**config.mk**
```make
export PLATFORM = asap7
export DESIGN_NAME = instr_fetch_unit
export DESIGN_NICKNAME = d
export VERILOG_FILES = /design/src/rtl/instr_fetch_unit.sv
export SDC_FILE = /design/constraint.sdc
export NUM_CORES = 1
export LEC_CHECK = 0
export ABC_AREA = 1
export BUFFER_PORTS_ARGS = -buffer_cell BUFx4_ASAP7_75t_R
export CAP_MARGIN = 20
export CORE_MARGIN = 1.2
export CORE_UTILIZATION = 50
export CORNER = BC
export DETAILED_ROUTE_END_ITERATION = 10
export GPL_TIMING_DRIVEN = 1
export HOLD_SLACK_MARGIN = 2.0
export PLACE_DENSITY = 0.81
export SYNTH_ARGS = -nofsm -noshare
export SYNTH_HDL_FRONTEND = slang
export SYNTH_SLANG_ARGS = --single-unit
```
**constraint.sdc**
```tcl
# times in ps, capacitances in fF
create_clock -name i_clk -period 353 [get_ports i_clk]
set_clock_uncertainty 5 [all_clocks]
set_input_delay 70.6 -clock i_clk [delete_from_list [all_inputs] [get_ports i_clk]]
set_output_delay 70.6 -clock i_clk [all_outputs]
set_load 1 [all_outputs]
```
**src/rtl/instr_fetch_unit.sv**
```systemverilog
// Fetch stage: holds the PC, fetches each word over a req/ack handshake and presents it to the decoder.
// Optional RETIRE_COUNT_EN adds o_retired_count, a count of instructions that retired normally.
//
// state   | meaning
// BOOT    | just out of reset, no request yet
// FETCH   | o_imem_req high, waiting for i_imem_ack
// EXEC    | instruction live, decoder/execute controls evaluated
// HALTED  | stopped until reset
module instr_fetch_unit #(
  parameter logic [31:0] RESET_PC    = 32'h0000_0000,
  parameter int unsigned ACK_TIMEOUT = 16
) (
  input  logic        i_clk,
  input  logic        i_rst_n,
  input  logic        i_pc_stall,
  input  logic        i_halt,
  input  logic        i_halt_now,
  input  logic        i_redirect_en,
  input  logic [31:0] i_redirect_pc,
  output logic        o_imem_req,
  output logic [31:0] o_imem_addr,
  input  logic        i_imem_ack,
  input  logic [31:0] i_imem_rdata,
  output logic [31:0] o_instruction,
  output logic        o_instr_valid,
  output logic [31:0] o_pc,
  output logic [31:0] o_pc_plus4,
  output logic        o_halted,
  output logic        o_fault
`ifdef RETIRE_COUNT_EN
  ,
  output logic [31:0] o_retired_count
`endif
);

  localparam logic [31:0] NOP = 32'h0000_0013;
  localparam int unsigned CNT_W = (ACK_TIMEOUT > 2) ? $clog2(ACK_TIMEOUT) : 1;
  localparam logic [CNT_W-1:0] CNT_LOAD = CNT_W'((ACK_TIMEOUT == 0) ? 0 : ACK_TIMEOUT - 1);

  typedef enum logic [1:0] {S_BOOT, S_FETCH, S_EXEC, S_HALTED} state_t;

  state_t           r_state, w_state_nxt;
  logic [31:0]      r_pc, w_pc_nxt, w_pc_plus4;
  logic [31:0]      r_instr;
  logic             r_fault;
  logic [CNT_W-1:0] r_wait_cnt;
  logic             w_load_instr, w_set_fault, w_retire, w_cnt_load, w_timeout;

  assign w_pc_plus4 = r_pc + 32'd4;
  assign w_timeout  = (ACK_TIMEOUT != 0) && (r_wait_cnt == '0);

  always_comb begin
    w_state_nxt  = r_state;
    w_pc_nxt     = r_pc;
    w_load_instr = 1'b0;
    w_set_fault  = 1'b0;
    w_retire     = 1'b0;
    w_cnt_load   = 1'b0;
    case (r_state)
      S_BOOT: begin
        w_state_nxt = S_FETCH;
        w_cnt_load  = 1'b1;
      end
      S_FETCH: begin
        if (i_imem_ack) begin
          w_load_instr = 1'b1;
          w_state_nxt  = S_EXEC;
        end else if (w_timeout) begin
          w_set_fault = 1'b1;
          w_state_nxt = S_HALTED;
        end
      end
      S_EXEC: begin
        if (i_halt_now) begin
          w_state_nxt = S_HALTED;
        end else if (i_halt) begin
          w_state_nxt = S_HALTED;
          w_pc_nxt    = w_pc_plus4;
          w_retire    = 1'b1;
        end else if (i_pc_stall) begin
          w_state_nxt = S_EXEC;
        end else if (i_redirect_en) begin
          if (|i_redirect_pc[1:0]) begin
            w_set_fault = 1'b1;
            w_state_nxt = S_HALTED;
          end else begin
            w_pc_nxt    = i_redirect_pc;
            w_state_nxt = S_FETCH;
            w_cnt_load  = 1'b1;
            w_retire    = 1'b1;
          end
        end else begin
          w_pc_nxt    = w_pc_plus4;
          w_state_nxt = S_FETCH;
          w_cnt_load  = 1'b1;
          w_retire    = 1'b1;
        end
      end
      S_HALTED: w_state_nxt = S_HALTED;
      default:  w_state_nxt = S_BOOT;
    endcase
  end

  always_ff @(posedge i_clk or negedge i_rst_n) begin
    if (!i_rst_n) begin
      r_state    <= S_BOOT;
      r_pc       <= RESET_PC;
      r_instr    <= NOP;
      r_fault    <= 1'b0;
      r_wait_cnt <= CNT_LOAD;
    end else begin
      r_state <= w_state_nxt;
      r_pc    <= w_pc_nxt;
      if (w_load_instr) r_instr <= i_imem_rdata;
      if (w_set_fault)  r_fault <= 1'b1;
      // down-counter of ack wait cycles; terminal count at zero
      if (w_cnt_load)
        r_wait_cnt <= CNT_LOAD;
      else if (r_state == S_FETCH && !i_imem_ack && r_wait_cnt != '0)
        r_wait_cnt <= r_wait_cnt - 1'b1;
    end
  end

`ifdef RETIRE_COUNT_EN
  logic [31:0] r_retired_count;

  always_ff @(posedge i_clk or negedge i_rst_n) begin
    if (!i_rst_n)
      r_retired_count <= '0;
    else if (w_retire)
      r_retired_count <= r_retired_count + 32'd1;
  end

  assign o_retired_count = r_retired_count;
`else
  logic w_unused_retire;
  assign w_unused_retire = w_retire;
`endif

  assign o_imem_req    = (r_state == S_FETCH);
  assign o_imem_addr   = r_pc;
  assign o_instruction = r_instr;
  assign o_instr_valid = (r_state == S_EXEC);
  assign o_pc          = r_pc;
  assign o_pc_plus4    = w_pc_plus4;
  assign o_halted      = (r_state == S_HALTED);
  assign o_fault       = r_fault;

endmodule
```
==> results of run 1 <==
worst max-delay path, cell delays in order, from the launching register on:
cell and delay, ps:
DFFASRHQNx1 58, NOR2x2 23, NAND2x2 22, NOR2x1 13
NAND2x1 30, NOR2x1 18, XOR2x2 29, INVx1 6
BUFx4 18
how the worst min path moves through the flow:
| stage | to | cells past startpoint |
|---|---|---|
| finish | o_imem_addr[19] | 1 |
| global route | o_imem_addr[5] | 3 |
| CTS | o_imem_addr[5] | 3 |
| detailed placement | o_imem_addr[1] | 1 |
| global placement | o_imem_addr[1] | 1 |
| floorplan | o_imem_addr[0] | 1 |
synth_stat cells, drive strengths merged, types with 4 or more instances:
cell type / instances
AND2: 9
AND3: 38
AO21: 40
AOI21: 43
AOI22: 6
BUF: 61
DFFASRHQN: 71
INV: 102
NAND2: 71
NAND3: 4
NOR2: 54
OAI21: 35
OR2: 5
XOR2: 19
registers in the layout, summed over array words and instances, names as in the netlist:
signal	flops
o_imem_addr	32
o_instruction	32
r_wait_cnt	4
r_state	2
o_fault	1
power by group:
part	leakage, nW	switching, mW	total (mW)	internal (mW)
sequential	7.79	0	0.194	0.194
clock	1.20	0.130	0.206	0.0759
combinational	56.2	0.0280	0.0541	0.0260
cells in the final DEF, fill, tap and decap left out:
cell          instances
AOI22x1               6
XOR2x2               19
INVx3                 3
DFFASRHQNx1          71
TIEHIx1              71
BUFx3                 2
NOR2x1               50
NAND3x1               4
OR2x2                 5
AO21x1               40
INVx1                97
AOI21x1              43
OA21x2                2
NOR3x1                3
INVx5                 5
AND2x2                9
AND3x1               38
OAI21x1              35
OR4x1                 2
INVx2                 3
NAND2x2               4
BUFx4               211
NAND2x1              67
NOR2x2                4
CKINVDCx5p33          1
per-stage QoR:
step	util [%]	instances	cell area, um^2	setup slack (ps)
2_1_floorplan	-	636	73.6	96.5
3_3_place_gp	66.9	865	91.9	60.1
3_5_place_dp	66.9	865	91.9	55.9
4_1_cts	68.2	881	93.7	11.3
5_1_grt	68.2	881	93.7	0.983
6_report	68.2	881	93.7	11.7
final cells by class:
class	instances	area, um^2	share of cell area [%]
Multi-Input combinational cell	331	34.0	36.3
Inverter	102	4.59	4.90
Tap cell	86	2.51	2.68
Sequential cell	71	26.9	28.7
Tie cell	71	3.11	3.31
Clock inverter	7	0.875	0.934
Timing Repair Buffer	204	20.8	22.2
Clock buffer	9	0.919	0.980
layer usage:
layer | track usage (%) | share of wire (%) | up-vias | wire length [um]
M6 | 0 | 0 | 0 | 0
M2 | 21.2 | 34 | 2914 | 579
M7 | 0 | 0 | - | 0
M5 | 4.65 | 6.0 | 0 | 101
M4 | 4.59 | 12 | 113 | 203
M1 | - | - | 2095 | -
M3 | 19.9 | 48 | 415 | 809
cell families after synthesis:
| kind of cell | synth area share [%] |
|---|---|
| xor+xnor | 4.32 |
| compound gates | 19.4 |
| flops | 38.1 |
| buf+inv | 13.6 |
| simple gates | 24.5 |
| other cells | 0.0620 |
==> reports/metrics.cfg, run 1 <==
[sta]
tns_ps=0
tightestPinTransition_ps=175
relSlewSlack_pct=45.3
max_freq_mhz=2930
finalHoldViolCount=0
hold_slack_ps=30.9
rsz0062_at_grt=no
drv_slew=0
fin_crit_ps=341
setup_viol=0
period_share_pct=96.7

[logic_synthesis]
yosysUniqueCellTypes=27
synth_area_per_cell_um2=0.125
ys_warn_count=1
synth_seq_cells=71
synth_cells=566
async_reset_ff_share_pct=100
ys_seq_area_share_pct=38.1
synthesis.area_um2=70.6
synth_area_leader_cell=DFFASRHQNx1
synth.top_cell.area_share_pct=38.1
synthTopCellsByArea=DFFASRHQNx1 38%, NAND2x1 8.3%, AOI21x1 7.1%
synth_ff_type=DFFASRHQNx1

[cts]
cts_buffer_depth=2
hold_buffers=0
cts_tree=done
cts.sinks=71
ctsResizeCount=0
clkSlewWorstSetupHoldPaths_ps=20
clkLatencyLatePin_ps=48
htreeDepth=3
cts-buffers-inserted=9
cts_setup_buffers=0
root_buffer=BUFx4

[min_path]
hold_class=primary input to asynchronous set/reset pin

[worst_setup_path]
startpoint=o_imem_addr[2]
crit_path_end=o_pc_plus4[23]
critical_path_class=flop to primary output
crit_required_ps=277
start_kind=flop
critPathCaptureType=primary output
cp_max_fo=5
rrSetupSlack_ps=66
r2r.worst_path.cells=8
r2r_end=o_imem_addr[19]
r2r_start=r_state[0]
worstPathArrival_ps=266

[placement]
place_congestion=0.573
dpl.hpwl_mm=1.37
place.port_buffers=202

[die]
die_y_um=14.3
rows=43
dieArea_um2=204
fp.coreArea_um2=137
start_util_pct=51.4
io_pins=203
die_w_um=14.3

[pwr]
p_leak_nw=65.2
finalPower_mw=0.454
power_density_nw_per_um2=4840
peakVddDrop_mv=2.08

[final_layout]
n_antenna_cell=0
nNetsFinal=861
fillCellCount=772
area_delta_synth_final_pct=32.8
drive_gt1_share_pct=33.7

[global_route]
grt_pass1_vias=5446
grt_pass1_wl_mm=2.73
grt.overflow.total=0
grt_max_degree=72
track_usage_pct=10.2

[outcome]
status=finished, final reports clean

[routing]
final_antenna_net_count=0
wl_per_cell_um=1.92
firstDrtPassIters=3
via_per_inst=6.28
initialDrtViolationCount=96
drcViolationCount=0
finalWirelength_mm=1.70
routed-via-count=5537

[flow_run]
cap_viol_max_count=0

No activity file was read; power rests on OpenSTA's default activity.
==> inputs of run 2 (changes only) <==
--- a/config.mk
+++ b/config.mk
@@ -15,6 +15,7 @@
 export GPL_TIMING_DRIVEN = 1
 export HOLD_SLACK_MARGIN = 2.0
 export PLACE_DENSITY = 0.81
+export RECOVER_POWER = 100
 export SYNTH_ARGS = -nofsm -noshare
 export SYNTH_HDL_FRONTEND = slang
 export SYNTH_SLANG_ARGS = --single-unit
==> run 2 against run 1 <==
Against the previous run: worst hold slack improved by 1.0 ps; clock power about the same; first-iteration DRC count decreased by 21%; via count increased by 0.51%; sequential cell count unchanged; utilization decreased by 0.19 points; fmax decreased by 0.11%; cell count unchanged; register-to-register slack got worse by 43 ps; non-clock buffer count unchanged; clock-buffer cell count unchanged; total power decreased by 0.13%; critical path type unchanged; highest routed layer unchanged.
==> reports/metrics.cfg, run 2 (synthesis results as in run 1) <==
[pwr]
power_density_nw_per_um2=4850
peakVddDrop_mv=2.07
power_frac_comb_pct=11.7
p_clk_share_pct=45.3
p_sw_share_pct=34.7
p_leak_nw=64.8
p_switching_mw=0.157
p_int_mw=0.296
power_frac_seq_pct=42.9

[cts]
htreeDepth=3
cts_tree=done
cts_buffer_depth=2
cts_setup_buffers=0
root_buffer=BUFx4
cts-buffers-inserted=9
clkSlewWorstSetupHoldPaths_ps=19
cts.sinks=71
ctsResizeCount=0
clkLatencyLatePin_ps=48
hold_buffers=0

[sta]
fin_crit_ps=342
drv_slew=0
tightestPinTransition_ps=271
hold_slack_ps=31.9
relSlewSlack_pct=15.4
period_share_pct=96.8
tns_ps=0
rsz0062_at_grt=no
finalHoldViolCount=0
max_freq_mhz=2930
setup_viol=0

[global_route]
track_usage_pct=10.2
grt_util_m2_pct=21.2
grt_max_degree=72
use_m4_pct=4.59
grt_pass1_wl_mm=2.73
grt_use_m3_pct=19.9
busiest_layer=M2
grt.overflow.total=0
grt_pass1_vias=5446

[routing]
routed-via-count=5565
wl_per_cell_um=1.93
via_per_inst=6.32
firstDrtPassIters=2
drcViolationCount=0
initialDrtViolationCount=76
finalWirelength_mm=1.70
final_antenna_net_count=0

[final_layout]
nNetsFinal=861
n_antenna_cell=0
area_delta_synth_final_pct=32.4
drive_gt1_share_pct=33.1
layout_common_cells=210 x BUFx4, 99 x INVx1, 71 x DFFASRHQNx1, 71 x TIEHIx1, 70 x NAND2x1
finalInstanceArea_um2=93.4
final_common_cell=BUFx4

[worst_setup_path]
rrSetupSlack_ps=24
critical_path_class=flop to primary output
worstPathArrival_ps=266
startpoint=o_imem_addr[2]
r2r_start=r_state[0]
start_kind=flop
cp_max_fo=5
critPathCaptureType=primary output
crit_required_ps=277

[placement]
postPlaceCellArea_um2=91.9
dpl.hpwl_mm=1.37
place_congestion=0.573
place.port_buffers=202

[min_path]
hold_class=primary input to flop
holdCritStartpoint=i_redirect_pc[5]

[flow_run]
cap_viol_max_count=0

[die]
fp.coreArea_um2=137
start_util_pct=51.4
dieArea_um2=204
rows=43
die_y_um=14.3
die_w_um=14.3
io_pins=203

[outcome]
status=finished, final reports clean

-- run 2: path summary, 6_finish.rpt --
kind,end,cells past startpoint
min in group asynchronous,o_imem_addr[19],1
min,o_imem_addr[5],3
max reg2reg,o_imem_addr[19],8
min reg2reg,o_imem_addr[1],1
max in group asynchronous,r_wait_cnt[1],1
max,o_pc_plus4[23],8
-- run 2: layout make-up --
class | count | area, um^2
fillers | 778 | 43.9
clock inverters | 7 | 0.875
clock buffers | 9 | 0.919
flip-flops and latches | 71 | 26.9
multi-input cells | 331 | 33.8
repair buffers | 204 | 20.7
inverters | 102 | 4.56
well taps | 86 | 2.51
tie cells | 71 | 3.11
-- run 2: per-layer routing --
layer	vias to the layer above	part of all wire [%]	wire length, um
M1	2095	-	-
M2	2931	34	580
M3	428	48	814
M4	111	12	204
M5	0	5.8	99
M6	0	0	0
M7	-	0	0
-- run 2: stage by stage --
stage	utilization, %	cells	total power, mW	worst slack [ps]
2_1_floorplan	-	636	0.217	96.5
3_3_place_gp	66.9	865	0.254	60.1
3_5_place_dp	66.9	865	0.254	55.9
4_1_cts	68.2	881	0.454	11.3
5_1_grt	68.1	881	0.466	0.983
6_report	68.1	881	0.453	11.4
-- run 2: power groups by stage --
stage               clock network, mW  logic [mW]  registers [mW]
floorplan                           0      0.0172           0.200
global placement                    0      0.0533           0.200
detailed placement                  0      0.0537           0.200
CTS                             0.206      0.0538           0.194
global route                    0.216      0.0557           0.194
finish                          0.205      0.0532           0.194
-- run 2: critical path, cell delays in order (launching register included) --
cell and delay [ps]:
DFFASRHQNx1 58, NOR2x2 23, NAND2x2 23, NOR2x1 13, NAND2x1 30, NOR2x1 18, XOR2x2 29, INVx1 6
BUFx4 18
